## config.mk

```make
export PLATFORM = ihp-sg13g2
export DESIGN_NAME = adc_frame_scheduler
export DESIGN_NICKNAME = d
export VERILOG_FILES = /design/src/rtl/adc_fft_pkg.sv /design/src/rtl/adc_frame_scheduler_writer.sv /design/src/rtl/adc_frame_scheduler.sv
export SDC_FILE = /design/constraint.sdc
export NUM_CORES = 1
export LEC_CHECK = 0
export ABC_AREA = 1
export BUFFER_PORTS_ARGS = -buffer_cell sg13g2_buf_1
export CAP_MARGIN = 20
export CORE_ASPECT_RATIO = 2
export CORE_MARGIN = 20
export CORE_UTILIZATION = 45
export CTS_BUF_LIST = sg13g2_buf_8
export DETAILED_ROUTE_END_ITERATION = 7
export PLACE_DENSITY = 0.71
export SLEW_MARGIN = 20
export SYNTH_ARGS = -nofsm -noshare
export SYNTH_HDL_FRONTEND = slang
export SYNTH_SLANG_ARGS = --single-unit
export TNS_END_PERCENT = 20
```

## constraint.sdc

```tcl
create_clock -name clk -period 2.1 [get_ports clk]
set_clock_uncertainty 0.05 [all_clocks]
set_input_delay 0.21 -clock clk [delete_from_list [all_inputs] [get_ports clk]]
set_output_delay 0.21 -clock clk [all_outputs]
set_load 0.01 [all_outputs]
```

## src/rtl/adc_fft_pkg.sv

```systemverilog
// Shared constants, sample type and helpers for the ADC-to-FFT frame scheduler
// and the FFT wrappers that consume its buffers.
package adc_fft_pkg;
  localparam int DEF_NUM_FFT         = 4;
  localparam int DEF_FRAME_LEN       = 2048;
  localparam int DEF_HOP             = 512;
  localparam int DEF_SAMPLE_W        = 12;
  localparam int DEF_SAMPLES_PER_SEC = 25000;
  localparam int DEF_FRAMES_PER_SEC  = 45;
  localparam int ADDR_W              = $clog2(DEF_FRAME_LEN);

  typedef logic [DEF_SAMPLE_W-1:0] sample_t;

  function automatic bit is_pow2(input int v);
    return (v > 0) && ((v & (v - 1)) == 0);
  endfunction

  // Counter width able to hold 0..n-1, never narrower than one bit.
  function automatic int cnt_w(input int n);
    return (n <= 2) ? 1 : $clog2(n);
  endfunction
endpackage

```

## src/rtl/adc_frame_scheduler_writer.sv

```systemverilog
// One FFT input buffer: active flag, address counter, write strobe and the
// accept/drop decision for a frame start aimed at this buffer.
module fft_buffer_writer
  import adc_fft_pkg::*;
#(
  parameter int FRAME_LEN = DEF_FRAME_LEN,
  parameter int AW        = $clog2(FRAME_LEN)
) (
  input  logic          clk,
  input  logic          reset,
  input  logic          enable,
  input  logic          sample_valid,
  input  logic          frame_start,
  input  logic          fft_busy,
  input  logic          window_end,
  output logic          wr_en,
  output logic [AW-1:0] wr_addr,
  output logic          frame_done,
  output logic          drop
);
  localparam logic [AW-1:0] LAST_ADDR = AW'(FRAME_LEN - 1);

  logic          active_q, active_d;
  logic [AW-1:0] cnt_q, cnt_d;
  logic          wr_en_q, wr_en_d;
  logic [AW-1:0] wr_addr_q, wr_addr_d;
  logic          frame_done_q, frame_done_d;
  logic          accept_s, write_s;
  logic [AW-1:0] addr_s;

  // A start only lands on an idle buffer whose FFT has released it.
  always_comb begin
    accept_s     = frame_start & ~fft_busy & ~active_q;
    drop         = frame_start & ~accept_s;
    write_s      = accept_s | (sample_valid & active_q);
    addr_s       = accept_s ? '0 : cnt_q;
    active_d     = active_q;
    cnt_d        = cnt_q;
    wr_en_d      = 1'b0;
    wr_addr_d    = wr_addr_q;
    frame_done_d = 1'b0;
    if (!enable) begin
      active_d  = 1'b0;
      cnt_d     = '0;
      wr_addr_d = '0;
    end else if (write_s) begin
      wr_en_d      = 1'b1;
      wr_addr_d    = addr_s;
      frame_done_d = (addr_s == LAST_ADDR);
      active_d     = (addr_s != LAST_ADDR) & ~window_end;
      cnt_d        = addr_s + AW'(1);
    end else begin
      active_d = active_q;
    end
  end

  always_ff @(posedge clk or negedge reset) begin
    if (!reset) begin
      active_q     <= 1'b0;
      cnt_q        <= '0;
      wr_en_q      <= 1'b0;
      wr_addr_q    <= '0;
      frame_done_q <= 1'b0;
    end else begin
      active_q     <= active_d;
      cnt_q        <= cnt_d;
      wr_en_q      <= wr_en_d;
      wr_addr_q    <= wr_addr_d;
      frame_done_q <= frame_done_d;
    end
  end

  assign wr_en      = wr_en_q;
  assign wr_addr    = wr_addr_q;
  assign frame_done = frame_done_q;
endmodule

```

## src/rtl/adc_frame_scheduler.sv

```systemverilog
// Splits the ADC stream into overlapping frames, assigns them round-robin to
// NUM_FFT buffers, and budgets FRAMES_PER_SEC frame starts per one-second window.
module adc_frame_scheduler
  import adc_fft_pkg::*;
#(
  parameter int NUM_FFT         = DEF_NUM_FFT,
  parameter int FRAME_LEN       = DEF_FRAME_LEN,
  parameter int HOP             = DEF_HOP,
  parameter int SAMPLE_W        = DEF_SAMPLE_W,
  parameter int SAMPLES_PER_SEC = DEF_SAMPLES_PER_SEC,
  parameter int FRAMES_PER_SEC  = DEF_FRAMES_PER_SEC
) (
  input  logic                                 clk,
  input  logic                                 reset,
  input  logic                                 enable,
  input  logic                                 adc_input_valid,
  input  logic [SAMPLE_W-1:0]                  adc_data,
  input  logic [NUM_FFT-1:0]                   fft_busy,
  output logic [NUM_FFT-1:0]                   wr_en,
  output logic [NUM_FFT*$clog2(FRAME_LEN)-1:0] wr_addr,
  output logic [SAMPLE_W-1:0]                  wr_data,
  output logic [NUM_FFT-1:0]                   frame_done,
  output logic                                 frame_dropped,
  output logic [15:0]                          drop_count,
  output logic                                 second_done
);
  localparam int AW = $clog2(FRAME_LEN);
  localparam int SW = cnt_w(SAMPLES_PER_SEC);
  localparam int HW = cnt_w(HOP);
  localparam int FW = cnt_w(FRAMES_PER_SEC + 1);
  localparam int BW = cnt_w(NUM_FFT);
  localparam logic [SW-1:0] LAST_SAMPLE = SW'(SAMPLES_PER_SEC - 1);
  localparam logic [HW-1:0] LAST_HOP    = HW'(HOP - 1);
  localparam logic [FW-1:0] FRAME_BUDGET = FW'(FRAMES_PER_SEC);
  localparam logic [BW-1:0] LAST_BUF    = BW'(NUM_FFT - 1);

  if (NUM_FFT * HOP < FRAME_LEN) begin : g_chk_buffers
    $fatal(1, "adc_frame_scheduler: NUM_FFT*HOP must be >= FRAME_LEN");
  end
  if ((FRAMES_PER_SEC - 1) * HOP + FRAME_LEN > SAMPLES_PER_SEC) begin : g_chk_budget
    $fatal(1, "adc_frame_scheduler: frame budget exceeds the one-second window");
  end
  if (!is_pow2(FRAME_LEN)) begin : g_chk_pow2
    $fatal(1, "adc_frame_scheduler: FRAME_LEN must be a power of two");
  end

  logic [SW-1:0]       sample_idx_q, sample_idx_d;
  logic [HW-1:0]       hop_cnt_q, hop_cnt_d;
  logic [FW-1:0]       frames_started_q, frames_started_d;
  logic [BW-1:0]       next_buf_q, next_buf_d;
  logic [15:0]         drop_count_q, drop_count_d;
  logic                frame_dropped_q, frame_dropped_d;
  logic                second_done_q, second_done_d;
  logic [SAMPLE_W-1:0] wr_data_q, wr_data_d;
  logic                sample_valid_s, window_end_s, frame_start_s;
  logic [NUM_FFT-1:0]  start_vec_s, drop_vec_s;

  // Frame timing advances on every accepted sample, dropped or not, so it never slips.
  always_comb begin
    sample_valid_s   = adc_input_valid & enable;
    window_end_s     = sample_valid_s & (sample_idx_q == LAST_SAMPLE);
    frame_start_s    = sample_valid_s & (hop_cnt_q == '0) & (frames_started_q < FRAME_BUDGET);
    for (int k = 0; k < NUM_FFT; k++) begin
      start_vec_s[k] = frame_start_s & (next_buf_q == BW'(k));
    end
    sample_idx_d     = sample_idx_q;
    hop_cnt_d        = hop_cnt_q;
    frames_started_d = frames_started_q;
    next_buf_d       = next_buf_q;
    drop_count_d     = drop_count_q;
    frame_dropped_d  = 1'b0;
    second_done_d    = 1'b0;
    wr_data_d        = wr_data_q;
    if (!enable) begin
      sample_idx_d     = '0;
      hop_cnt_d        = '0;
      frames_started_d = '0;
      next_buf_d       = '0;
      wr_data_d        = '0;
    end else if (sample_valid_s) begin
      wr_data_d       = adc_data;
      frame_dropped_d = |drop_vec_s;
      if ((|drop_vec_s) && (drop_count_q != 16'hFFFF)) begin
        drop_count_d = drop_count_q + 16'd1;
      end else begin
        drop_count_d = drop_count_q;
      end
      if (frame_start_s) begin
        next_buf_d = (next_buf_q == LAST_BUF) ? '0 : next_buf_q + BW'(1);
      end else begin
        next_buf_d = next_buf_q;
      end
      if (window_end_s) begin
        second_done_d    = 1'b1;
        sample_idx_d     = '0;
        hop_cnt_d        = '0;
        frames_started_d = '0;
      end else begin
        sample_idx_d     = sample_idx_q + SW'(1);
        hop_cnt_d        = (hop_cnt_q == LAST_HOP) ? '0 : hop_cnt_q + HW'(1);
        frames_started_d = frames_started_q + (frame_start_s ? FW'(1) : FW'(0));
      end
    end else begin
      wr_data_d = wr_data_q;
    end
  end

  always_ff @(posedge clk or negedge reset) begin
    if (!reset) begin
      sample_idx_q     <= '0;
      hop_cnt_q        <= '0;
      frames_started_q <= '0;
      next_buf_q       <= '0;
      drop_count_q     <= '0;
      frame_dropped_q  <= 1'b0;
      second_done_q    <= 1'b0;
      wr_data_q        <= '0;
    end else begin
      sample_idx_q     <= sample_idx_d;
      hop_cnt_q        <= hop_cnt_d;
      frames_started_q <= frames_started_d;
      next_buf_q       <= next_buf_d;
      drop_count_q     <= drop_count_d;
      frame_dropped_q  <= frame_dropped_d;
      second_done_q    <= second_done_d;
      wr_data_q        <= wr_data_d;
    end
  end

  for (genvar k = 0; k < NUM_FFT; k++) begin : g_buf
    fft_buffer_writer #(
      .FRAME_LEN (FRAME_LEN),
      .AW        (AW)
    ) u_writer (
      .clk          (clk),
      .reset        (reset),
      .enable       (enable),
      .sample_valid (sample_valid_s),
      .frame_start  (start_vec_s[k]),
      .fft_busy     (fft_busy[k]),
      .window_end   (window_end_s),
      .wr_en        (wr_en[k]),
      .wr_addr      (wr_addr[k*AW +: AW]),
      .frame_done   (frame_done[k]),
      .drop         (drop_vec_s[k])
    );
  end

  assign wr_data       = wr_data_q;
  assign frame_dropped = frame_dropped_q;
  assign drop_count    = drop_count_q;
  assign second_done   = second_done_q;
endmodule

```

-- Word-level counts from Yosys, hierarchy flattened
Cells that the tools add are included.
W data, S select, Z words.
- add/sub/neg operators: 9
- mux-type cells: 66
- $lt $le $gt $ge: 1
- equal/unequal tests: 20
- bitwise logic cells: 45
- reduce and logical (&&, ||, !) cells: 6
- operator list (operator ; count):
    $mux W11 ; 20
    $mux W15 ; 3
    $add A11 B1 Y11 const B ; 4
    $eq A11 B11 Y1 const B ; 4
    $ne A11 B11 Y1 const B ; 4
    $mux W9 ; 4
    $mux W1 ; 30
    $and A1 B1 Y1 ; 28
    $mux W12 ; 2
    $mux W6 ; 3
    $add A16 B1 Y16 const B ; 1
    $ne A16 B16 Y1 const B ; 1
    $add A15 B1 Y15 const B ; 1
    $eq A15 B15 Y1 const B ; 1
    $not A1 Y1 ; 13
    $ne A2 B1 Y1 const B ; 6
    $add A9 B1 Y9 const B ; 1
    $eq A9 B9 Y1 const B ; 1
    $logic_not A9 Y1 ; 1
    $mux W2 ; 4
    $add A6 B1 Y6 ; 1
    $lt A6 B6 Y1 const B ; 1
    $eq A2 B2 Y1 const B ; 2
    $or A1 B1 Y1 ; 4
    7 further kinds ; 7
- register bits: 162
- bits of input ports: 20

-- Depth between registers and ports, before layout
Gate-level depths: netlist of the first run.
- depth after elaboration: 11
- gate-level depth with buffers: 18

-- Cells and area by module
Synthesis of the first run repeated with hierarchy kept, for this count alone.
- cells, all modules: 911
- area total of the unflattened synthesis: 13945.5 µm²
- modules (own cells, without submodules) (module ; seq. area each (µm²) ; times used ; cells an instance ; area each (µm²)):
    fft_buffer_writer ; 1224.7 ; 4 ; 138 ; 2124.7
    adc_frame_scheduler ; 3037.3 ; 1 ; 359 ; 5446.8

-- Worst setup path after synthesis of the first run
Ideal clock, no wire load.
- kind: input -> register
- start point: input port enable
- end point: register g_buf[0].u_writer.cnt_q[10]
- setup slack: 398 ps
- stages on the path: 17
- arrival time: 1533 ps
- required time: 1932 ps
- cell sequence: buf_8 -> nand2_2 -> buf_8 -> inv_8 -> nand2_2 -> nor2_2 -> nand2_2 -> nor2_2 -> nand3_1 -> buf_4 -> nand4_1 -> nor3_2 -> nand4_1 -> nor3_2 -> a21oi_1 -> nand2_1 -> nand2_2
- longest elaborated chain between the ends: 10
- elaborated cells on any way between the ends: 13
- classes of those cells: add/sub: 1; eq/ne: 1; mux: 3; bitwise: 8
- ends and longest elaborated chain (item ; line ; text):
    from (decl) ; adc_frame_scheduler.sv:15 ; input logic enable,
    $and A1 B1 Y1 ; adc_frame_scheduler.sv:60 ; sample_valid_s = adc_input_valid & enable;
    $and A1 B1 Y1 (2 in series) ; adc_frame_scheduler.sv:62 ; frame_start_s = sample_valid_s & (hop_cnt_q == '0) & (frames_started_q < FRAME_BUDGET);
    $and A1 B1 Y1 ; adc_frame_scheduler.sv:64 ; start_vec_s[k] = frame_start_s & (next_buf_q == BW'(k));
    $and A1 B1 Y1 (2 in series) ; adc_frame_scheduler_writer.sv:33 ; accept_s = frame_start & ~fft_busy & ~active_q;
    $mux W11 ; adc_frame_scheduler_writer.sv:36 ; addr_s = accept_s ? '0 : cnt_q;
    $add A11 B1 Y11 ; adc_frame_scheduler_writer.sv:51 ; cnt_d = addr_s + AW'(1);
    $mux W11 ; adc_frame_scheduler_writer.sv:46 ; end else if (write_s) begin
    $mux W11 ; adc_frame_scheduler_writer.sv:42 ; if (!enable) begin
    to (signal assigned) ; adc_frame_scheduler_writer.sv:66 ; cnt_q <= cnt_d;
    to (decl) ; adc_frame_scheduler_writer.sv:24 ; logic [AW-1:0] cnt_q, cnt_d;
Several ways; a longest one is shown, not always the timed one. The select of a mux whose other input is x is not followed.
A chain may end at the register's enable or synchronous reset.

-- Worst setup path in the final report of the first run
- start point: register frames_started_q[2]
- end point: register g_buf[0].u_writer.cnt_q[10]
- longest elaborated chain between the ends: 9
- elaborated cells on any way between the ends: 11
- classes of those cells: add/sub: 1; order compare: 1; eq/ne: 1; mux: 3; bitwise: 5
- ends and longest elaborated chain (item ; line ; text):
    from (decl) ; adc_frame_scheduler.sv:49 ; logic [FW-1:0] frames_started_q, frames_started_d;
    from (signal assigned) ; adc_frame_scheduler.sv:121 ; frames_started_q <= frames_started_d;
    $lt A6 B6 Y1 (*) ; adc_frame_scheduler.sv:62 ;
    $and A1 B1 Y1 (*) ; adc_frame_scheduler.sv:62 ;
    $and A1 B1 Y1 (*) ; adc_frame_scheduler.sv:64 ;
    $and A1 B1 Y1 (*) (2 in series) ; adc_frame_scheduler_writer.sv:33 ;
    $mux W11 ; adc_frame_scheduler_writer.sv:36 ;
    $add A11 B1 Y11 ; adc_frame_scheduler_writer.sv:51 ;
    $mux W11 ; adc_frame_scheduler_writer.sv:46 ;
    $mux W11 ; adc_frame_scheduler_writer.sv:42 ;
Mark *: on every way between the ends. The rest lies on a longest branch, timed or not. The select of a mux whose other input is x is not followed.

==> results of run 1 <==
[layer usage]
layer | global-route usage, % | up-vias
Metal5 | 0 | -
Metal4 | 0.3121 | 0
Metal1 | - | 3446
Metal3 | 10.54 | 187
Metal2 | 19.89 | 2891
[stage by stage]
stage | std cells | TNS (ps)
after global routing | 1110 | -10.85
final | 1110 | 0
after floorplan | 904 | 0
after detailed placement | 1049 | 0
after global placement | 1049 | 0
after CTS | 1100 | 0
[power groups by stage]
stage / Combinational (mW) / Sequential [mW] / Clock [mW]
after global placement: 0.379 / 4.43 / 0
final: 0.389 / 4.40 / 2.63
after global routing: 0.436 / 4.41 / 2.79
after floorplan: 0.206 / 4.44 / 0
after CTS: 0.385 / 4.40 / 2.66
after detailed placement: 0.382 / 4.44 / 0
[synthesized netlist by cell type, types with 8 or more instances]
| cell | n | area share, % |
|---|---|---|
| nor2_1 | 98 | 5.1 |
| nand2_1 | 167 | 8.6 |
| a21oi_1 | 27 | 1.7 |
| nand3_1 | 66 | 4.3 |
| nor3_1 | 32 | 2.1 |
| xnor2_1 | 11 | 1.1 |
| dfrbpq_1 | 162 | 56 |
| nor3_2 | 9 | 1.0 |
| nor2_2 | 8 | 0.62 |
| nand2_2 | 10 | 0.77 |
| buf_2 | 8 | 0.52 |
| inv_1 | 124 | 4.8 |
| buf_1 | 17 | 0.88 |
| o21ai_1 | 107 | 6.9 |
[sequential cells by signal (all words and copies together), names as in the netlist]
register                   flops
g_buf.u_writer.cnt_q          44
g_buf.u_writer.wr_addr        44
drop_count                    16
sample_idx_q                  15
wr_data                       12
hop_cnt_q                      9
frames_started_q               6
g_buf.u_writer.active_q        4
g_buf.u_writer.frame_done      4
g_buf.u_writer.wr_en           4
next_buf_q                     2
frame_dropped                  1
second_done                    1
[layout make-up]
type | count | area [µm²] | area share [%]
multi-input cells | 581 | 5108 | 31.16
repair buffers | 188 | 1461 | 8.912
clock buffers | 49 | 1156 | 7.052
inverters | 128 | 718.5 | 4.384
clock inverters | 2 | 10.89 | 0.06642
flip-flops and latches | 162 | 7936 | 48.42
[path summary, 6_finish.rpt]
check / endpoint / slack (ps) / depth (start not counted) / from
hold reg to reg: drop_count[11] / 230 / 1 / drop_count[11]
setup / recovery: g_buf[0].u_writer.cnt_q[10] / 180 / 14 / frames_started_q[2]
max in group asynchronous: g_buf[2].u_writer.wr_addr[10] / 1140 / 4 / reset
min in group asynchronous: hop_cnt_q[4] / 360 / 2 / reset
hold / removal: wr_data[6] / 20 / 3 / adc_data[6]
setup reg to reg: g_buf[0].u_writer.cnt_q[10] / 180 / 14 / frames_started_q[2]
[tightest hold or removal path, cell delays in order]
cell and delay (ps):
buf_1 50, inv_1 30, o21ai_1 50
[cells by family (layout without fill, tap and decap cells)]
logic type                Yosys count  count (layout)  synth area share, %
buffers and inverters             161             367                7.448
and+or+nand+nor                   417             417                24.48
muxes                               5               5               0.6443
AOI/OAI and AO/OA                 143             143                9.418
xor gates and xnor gates           16              16                1.649
DFF                               162             162                56.36
[what timing repair did]
item,4_1_cts,5_1_grt
endpoints found under the setup margin,0,15
gates resized for setup,0,3
setup buffers,0,5
hold endpoints to repair,0,5
hold buffers,0,5
==> results.sh, run 1 <==
export IMPL_outcome="finished with violations"
export IMPL_violations="fanout limit"
export IMPL_grt_use_total_pct=7.464
export IMPL_setup_viol=0
export IMPL_final_antenna_net_count=0
export IMPL_crit_buf_inv=1
export IMPL_maxSlewViolCount=0
export IMPL_initial_core_util_pct=45.92
export IMPL_syn_to_final_growth_pct=16.39
export IMPL_gp_congestion=0.5111
export IMPL_die_x_um=165.1
export IMPL_syn_nets=924
export IMPL_cts_buffer_depth=3
export IMPL_seqPwrFrac_pct=59.3
export IMPL_grt_antenna_before_repair=0
export IMPL_ys_ff_latch=162
export IMPL_drt_initial_drc_count=335
export IMPL_final_util_pct=53.45
export IMPL_grt_pass1_wl_um=41280
export IMPL_synth_area_per_cell_um2=15.58
export IMPL_path_cells="nand2_2, nor2_2, nor2b_1, nor2b_2, nor2_2, nand3_1, buf_1, nand4_1, nor3_2, nand4_1, nor3_2, a21oi_1, nand2_1, nand2_2"
export IMPL_cap_violations=0
export IMPL_critPathMaxFanout=5
export IMPL_clock_sinks=162
export IMPL_diodes=0
export IMPL_tightest_slew_ps=317.6
export IMPL_wl_metal2_um=14640
export IMPL_core_area_mm2=0.03066
export IMPL_vias=6524
export IMPL_p_sw_share_pct=16.63
export IMPL_finalNetCount=1130
export IMPL_n_tap_cell=0
export IMPL_powerDensity_mw_per_mm2=452.6
export IMPL_dr_pass1_iters=5
export IMPL_p_comb_share_pct=5.2
export IMPL_dpl_instance_area_mm2=0.01509
export IMPL_netlist_area_mm2=0.01408
export IMPL_yosys_warnings=1
export IMPL_clkLatencyLatePin_ps=300
export IMPL_drv_fanout=1
export IMPL_dieHeight_um=290.2
export IMPL_numCtsBuffers=49
export IMPL_hpwl_um=20450
export IMPL_critPathMaxStageDelay_ps=270
export IMPL_cts_root_buffer="buf_8"
export IMPL_synth_cell_types=32
export IMPL_max_freq_ghz=0.5204
export IMPL_grt_pass1_vias=6324
export IMPL_final_area_mm2=0.01639
export IMPL_final_cell_mix="buf_1, nand2_1, dfrbpq_1"
export IMPL_hold_viol_final=0
export IMPL_ir_drop_v=0.007533
export IMPL_overflow=0
export IMPL_leakage_nw=968.7
export IMPL_rows=65
export IMPL_die_area_mm2=0.04790
export IMPL_critPathKind="register to register"
export IMPL_clk_pin_slew_ps=30
export IMPL_whs_ps=23.03
export IMPL_cp_data_arrival_time_ps=2060
export IMPL_grt_max_degree=17
export IMPL_cp_slowest_cell="nand4_1"
export IMPL_vias_per_cell=5.877
export IMPL_ys_seq_area_share_pct=56.36
export IMPL_fin_crit_ps=1922
export IMPL_timing_final_ws_setup_ps=178.3
export IMPL_fin_total_pwr_mw=7.418
export IMPL_cts_htree_levels=5
export IMPL_dr_wl_metal3_um=10510
export IMPL_dpl_worst_slack_ps=167.2
export IMPL_drc=0
export IMPL_synthCells=904
export IMPL_cts_tree="done"
export IMPL_hp_class="input pin to register"
export IMPL_cp_required_ps=2240
export IMPL_worst_setup_path_end_kind="register"
export IMPL_crit_family="simple AND/OR/NAND/NOR gates"
export IMPL_port_buffers=101
export IMPL_top_layer="Metal4"
export IMPL_internal_power_mw=6.184
export IMPL_critPathLaunchType="register"
export IMPL_synth_ff_type="dfrbpq_1"
export IMPL_slew_headroom_pct=87.33
export IMPL_drt_total_wl_um=26390
export IMPL_final_common_cell="buf_1"
export IMPL_wl_per_cell_um=23.77
export IMPL_ios=102
export IMPL_route_metal4_wl_um=1230
export IMPL_drive_above_1_share_pct=8.468
export IMPL_switchingPower_mw=1.234
export IMPL_post_route_period_util_pct=91.51
export IMPL_clkPwrFrac_pct=35.4
export IMPL_fillerInstances=1754
Note: power is estimated with default switching activity, not from simulation.
==> run 2, diff against run 1 <==
SETUP_SLACK_MARGIN = 0.2   (was default)
==> run 2 against run 1 <==
Compared with the run above: sequential cell count did not move; final cell count up 1.9%; via count rose by 1.1%; routed wire length increased by 1.8%; the flow still finishes with violations (fanout limit); highest routed layer is now Metal5; sequential power about the same; register-to-register slack improved by 60 ps; critical path type unchanged.
==> results.sh, run 2 (same netlist as run 1, synthesis figures left out) <==
export IMPL_hold_depth=3
export IMPL_clk_pin_slew_ps=30
export IMPL_overflow=0
export IMPL_clkLatencyLatePin_ps=300
export IMPL_timing_final_ws_setup_ps=234.6
export IMPL_crit_family="simple AND/OR/NAND/NOR gates"
export IMPL_worstHoldEndpoint="wr_data[6]"
export IMPL_critPathMaxFanout=5
export IMPL_vias=6596
export IMPL_tightest_slew_ps=332.9
export IMPL_final_antenna_net_count=0
export IMPL_clkPwrFrac_pct=35.3
export IMPL_gp_congestion=0.5111
export IMPL_grt_pass1_vias=6330
export IMPL_grt_max_degree=17
export IMPL_n_tap_cell=0
export IMPL_reg2reg_from="frames_started_q[1]"
export IMPL_critPathLaunchType="register"
export IMPL_worst_path_stages=13
export IMPL_cts_htree_levels=5
export IMPL_cp_data_arrival_time_ps=1990
export IMPL_internal_power_mw=6.196
export IMPL_hold_viol_final=0
export IMPL_p_comb_share_pct=5.4
export IMPL_r2r_end="g_buf[1].u_writer.cnt_q[10]"
export IMPL_drc=0
export IMPL_port_buffers=101
export IMPL_wl_per_cell_um=23.75
export IMPL_grt_antenna_before_repair=0
export IMPL_max_freq_ghz=0.5361
export IMPL_grt_pass1_wl_um=41280
export IMPL_powerDensity_mw_per_mm2=447.3
export IMPL_rows=65
export IMPL_fin_tns_setup_ps=0
export IMPL_die_area_mm2=0.04790
export IMPL_finalNetCount=1151
export IMPL_post_route_period_util_pct=88.83
export IMPL_outcome="finished with violations"
export IMPL_min_delay_start="adc_data[6]"
export IMPL_cp_required_ps=2230
export IMPL_dr_pass1_iters=5
export IMPL_fin_crit_ps=1865
export IMPL_p_sw_share_pct=16.66
export IMPL_rsz0062_at_grt="yes"
export IMPL_dpl_worst_slack_ps=167.2
export IMPL_switchingPower_mw=1.238
export IMPL_initial_core_util_pct=45.92
export IMPL_cap_violations=0
export IMPL_syn_to_final_growth_pct=18.05
export IMPL_drt_total_wl_um=26860
export IMPL_drive_above_1_share_pct=11.05
export IMPL_die_x_um=165.1
export IMPL_cp_slowest_cell="nand4_1"
export IMPL_seqPwrFrac_pct=59.3
export IMPL_drv_fanout=1
export IMPL_final_cell_mix="buf_1, nand2_1, dfrbpq_1"
export IMPL_violations="fanout limit"
export IMPL_dieHeight_um=290.2
export IMPL_cts_root_buffer="buf_8"
export IMPL_cts_buffer_depth=3
export IMPL_slew_headroom_pct=86.73
export IMPL_worst_setup_path_end_kind="register"
export IMPL_numCtsBuffers=49
export IMPL_r2r_cells=13
export IMPL_cts_tree="done"
export IMPL_final_common_cell="buf_1"
export IMPL_path_common_cell="nand3_1"
export IMPL_ff2ff_setup_slack_ps=230
export IMPL_critPathKind="register to register"
export IMPL_vias_per_cell=5.832
export IMPL_leakage_nw=955.9
export IMPL_dpl_instance_area_mm2=0.01509
export IMPL_ios=102
export IMPL_crit_buf_inv=0
export IMPL_critPathMaxStageDelay_ps=210
export IMPL_maxSlewViolCount=0
export IMPL_hpwl_um=20450
export IMPL_final_area_mm2=0.01662
export IMPL_setup_viol=0
export IMPL_diodes=0
export IMPL_clock_sinks=162
export IMPL_hp_class="input pin to register"
export IMPL_path_cells="nor2_1, nor2_2, nor2b_2, nor2b_2, nor2_2, nand3_1, nand4_1, nor3_2, nand3_1, nor3_2, nand3_1, nand3_1, nand2_1"
export IMPL_drt_initial_drc_count=350
export IMPL_grt_use_total_pct=7.464
export IMPL_ir_drop_v=0.009611
export IMPL_fin_total_pwr_mw=7.435
export IMPL_core_area_mm2=0.03066
-- run 2: metal layers --
layer   wire length [µm]  track usage (%)
Metal5                10                0
Metal4              1352           0.3121
Metal3             10610            10.55
Metal2             14890            19.88
-- run 2: what timing repair did --
action | in CTS | in global routing
resized for setup | 1 | 31
setup buffers | 2 | 24
hold buffers | 0 | 5
endpoints found under the setup margin | 11 | 64
pin swaps | 0 | 26
endpoints found under the hold margin | 0 | 5
-- run 2: power groups by stage --
stage          Clock [mW]  Sequential, mW  Combinational, mW
6_report             2.63            4.41              0.398
5_1_grt              2.79            4.42              0.445
4_1_cts              2.66            4.40              0.387
3_5_place_dp            0            4.44              0.382
3_3_place_gp            0            4.43              0.379
2_1_floorplan           0            4.44              0.206
-- run 2: layout make-up --
type / instances / area (µm²)
clock inverter: 2 / 10.89
fill: 1743 / 14040
multi-input combinational: 581 / 5158
inverter: 128 / 723.9
sequential: 162 / 7951
timing repair buffer: 209 / 1624
clock buffer: 49 / 1156
-- run 2: worst max path at each step --
stage,start,endpoint,slack [ps]
3_3_place_gp,adc_input_valid,g_buf[3].u_writer.cnt_q[10],170
6_report,frames_started_q[1],g_buf[1].u_writer.cnt_q[10],230
3_5_place_dp,drop_count[0],drop_count[4],170
2_1_floorplan,enable,g_buf[0].u_writer.cnt_q[10],400
5_1_grt,frames_started_q[1],g_buf[1].u_writer.cnt_q[10],120
4_1_cts,hop_cnt_q[0],g_buf[3].u_writer.cnt_q[9],190
-- run 2: worst min-delay path: stages --
cell and delay [ps]:
buf_1 50, inv_1 30, o21ai_1 50
-- run 2: per-stage QoR --
stage | util [%] | instances | hold WS (ps)
4_1_cts | 53.07 | 1102 | 0.9040
5_1_grt | 54.21 | 1131 | 0.5262
3_5_place_dp | 49.20 | 1049 | 227.9
2_1_floorplan | - | 904 | 211.0
6_report | 54.21 | 1131 | 22.45
3_3_place_gp | 49.20 | 1049 | 223.7
==> run 3, diff against run 2 <==
CORE_UTILIZATION = 40   (was 45)
PLACE_DENSITY = 0.65   (was 0.71)
==> run 3 against run 2 <==
Compared with the run above: sequential share of layout area shrank 0.94 points; largest cell class unchanged; register-to-register slack worse by 130 ps; maximum frequency down 6.4%; total power rose by 1.1%; highest routed layer is now Metal4; clock power barely moved; global-route usage fell by 0.26 points; final area is 2.0% higher; the flow still finishes with violations (fanout limit); worst setup slack worse by 130 ps; sequential power barely moved; non-clock buffer count grew 39.
==> results.sh, run 3 (same netlist as run 1, synthesis figures left out) <==
export IMPL_outcome="finished with violations"
export IMPL_violations="fanout limit"
export IMPL_critPathMaxStageDelay_ps=200
export IMPL_cts_htree_levels=5
export IMPL_r2r_cells=20
export IMPL_min_delay_start="adc_data[0]"
export IMPL_drive_above_1_share_pct=10.60
export IMPL_syn_to_final_growth_pct=20.45
export IMPL_initial_core_util_pct=40.75
export IMPL_powerDensity_mw_per_mm2=443.3
export IMPL_n_tap_cell=0
export IMPL_worst_setup_path_end_kind="register"
export IMPL_hpwl_um=21380
export IMPL_p_sw_share_pct=17.17
export IMPL_maxSlewViolCount=0
export IMPL_rows=69
export IMPL_cts_tree="done"
export IMPL_drt_initial_drc_count=328
export IMPL_port_buffers=101
export IMPL_r2r_end="drop_count[4]"
export IMPL_critPathLaunchType="register"
export IMPL_clkLatencyLatePin_ps=310
export IMPL_reg2reg_from="drop_count[0]"
export IMPL_worstHoldEndpoint="wr_data[0]"
export IMPL_dieHeight_um=305.3
export IMPL_cap_violations=0
export IMPL_path_cells="nand3_1, nor2_2, buf_1, buf_1, buf_1, buf_1, buf_1, buf_1, buf_1, buf_1, buf_1, buf_1, buf_1, buf_1, buf_1, buf_1, buf_1, buf_1, nand2_1, xnor2_1"
export IMPL_grt_pass1_vias=6426
export IMPL_switchingPower_mw=1.291
export IMPL_finalNetCount=1190
export IMPL_path_common_cell="buf_1"
export IMPL_fin_crit_ps=1992
export IMPL_dr_pass1_iters=4
export IMPL_diodes=0
export IMPL_tightest_slew_ps=320.6
export IMPL_clk_pin_slew_ps=30
export IMPL_cp_slowest_cell="dfrbpq_2"
export IMPL_crit_buf_inv=16
export IMPL_vias_per_cell=5.815
export IMPL_grt_max_degree=17
export IMPL_die_x_um=172.7
export IMPL_slew_headroom_pct=87.21
export IMPL_crit_family="buffers and inverters"
export IMPL_hold_depth=3
export IMPL_die_area_mm2=0.05272
export IMPL_p_comb_share_pct=6.1
export IMPL_fillerInstances=2038
export IMPL_drt_total_wl_um=28880
export IMPL_leakage_nw=1180
export IMPL_seqPwrFrac_pct=58.6
export IMPL_setup_viol=0
export IMPL_cts_buffer_depth=3
export IMPL_internal_power_mw=6.227
export IMPL_cp_data_arrival_time_ps=2120
export IMPL_clock_sinks=162
export IMPL_hp_class="input pin to register"
export IMPL_dpl_worst_slack_ps=105.7
export IMPL_fin_tns_setup_ps=0
export IMPL_grt_antenna_before_repair=0
export IMPL_vias=6804
export IMPL_drv_fanout=1
export IMPL_max_freq_ghz=0.5020
export IMPL_numCtsBuffers=49
export IMPL_ir_drop_v=0.006204
export IMPL_overflow=0
export IMPL_final_cell_mix="buf_1, nand2_1, dfrbpq_1"
export IMPL_critPathKind="register to register"
export IMPL_rsz0062_at_grt="yes"
export IMPL_final_antenna_net_count=0
export IMPL_final_util_pct=49.09
export IMPL_clkPwrFrac_pct=35.3
export IMPL_wl_per_cell_um=24.68
export IMPL_gp_congestion=0.5069
export IMPL_final_common_cell="buf_1"
export IMPL_critPathMaxFanout=5
export IMPL_ios=102
export IMPL_ff2ff_setup_slack_ps=110
export IMPL_post_route_period_util_pct=94.87
export IMPL_core_area_mm2=0.03455
export IMPL_grt_pass1_wl_um=43360
export IMPL_grt_use_total_pct=7.203
export IMPL_hold_viol_final=0
export IMPL_cts_root_buffer="buf_8"
export IMPL_timing_final_ws_setup_ps=107.8
export IMPL_whs_ps=25.68
export IMPL_drc=0
export IMPL_cp_required_ps=2230
## run 3: final cells by class
class                           instances  area, µm²  area share [%]
Clock buffer                           49       1156           6.814
Multi-Input combinational cell        581       5151           30.37
Inverter                              128      722.1           4.258
Timing Repair Buffer                  248       1969           11.61
Sequential cell                       162       7953           46.89
Clock inverter                          2      10.89         0.06418
## run 3: worst max-delay path by stage
stage          cells after the start                     endpoint                start
6_report                          20                drop_count[4]        drop_count[0]
5_1_grt                           20                drop_count[4]        drop_count[1]
4_1_cts                           13  g_buf[0].u_writer.cnt_q[10]  frames_started_q[2]
3_5_place_dp                      17                drop_count[1]        drop_count[1]
3_3_place_gp                      17               drop_count[10]        drop_count[1]
2_1_floorplan                     17  g_buf[0].u_writer.cnt_q[10]               enable
## run 3: routing by layer
metal	vias to the layer above	wire length (µm)	GRT usage, %
Metal5	-	0	0
Metal4	0	1232	0.2343
Metal3	190	11030	9.995
Metal2	3056	16620	19.48
Metal1	3558	-	-
## run 3: repair_timing
action | CTS | global route
resized for setup | 5 | 28
setup buffers | 0 | 61
hold buffers | 9 | 2
setup endpoints to repair | 14 | 64
pin swaps | 1 | 18
hold endpoints to repair | 9 | 2
## run 3: power by group through the flow
stage	combinational (mW)	clock (mW)	sequential, mW
2_1_floorplan	0.206	0	4.44
3_3_place_gp	0.378	0	4.44
3_5_place_dp	0.383	0	4.44
4_1_cts	0.396	2.69	4.41
5_1_grt	0.510	2.83	4.42
6_report	0.458	2.65	4.41
## run 3: worst min-delay path, delay by kind of cell
family                 cells  cell delay (ps)
buffers and inverters      2               80
AOI/OAI and AO/OA          1               50
## run 3: through the flow
step	instances	power, mW	cell area, µm²
after floorplan	904	4.644	14080
after global placement	1047	4.816	15060
after detailed placement	1047	4.824	15060
after CTS	1107	7.494	16380
after global routing	1170	7.754	16960
final	1170	7.519	16960
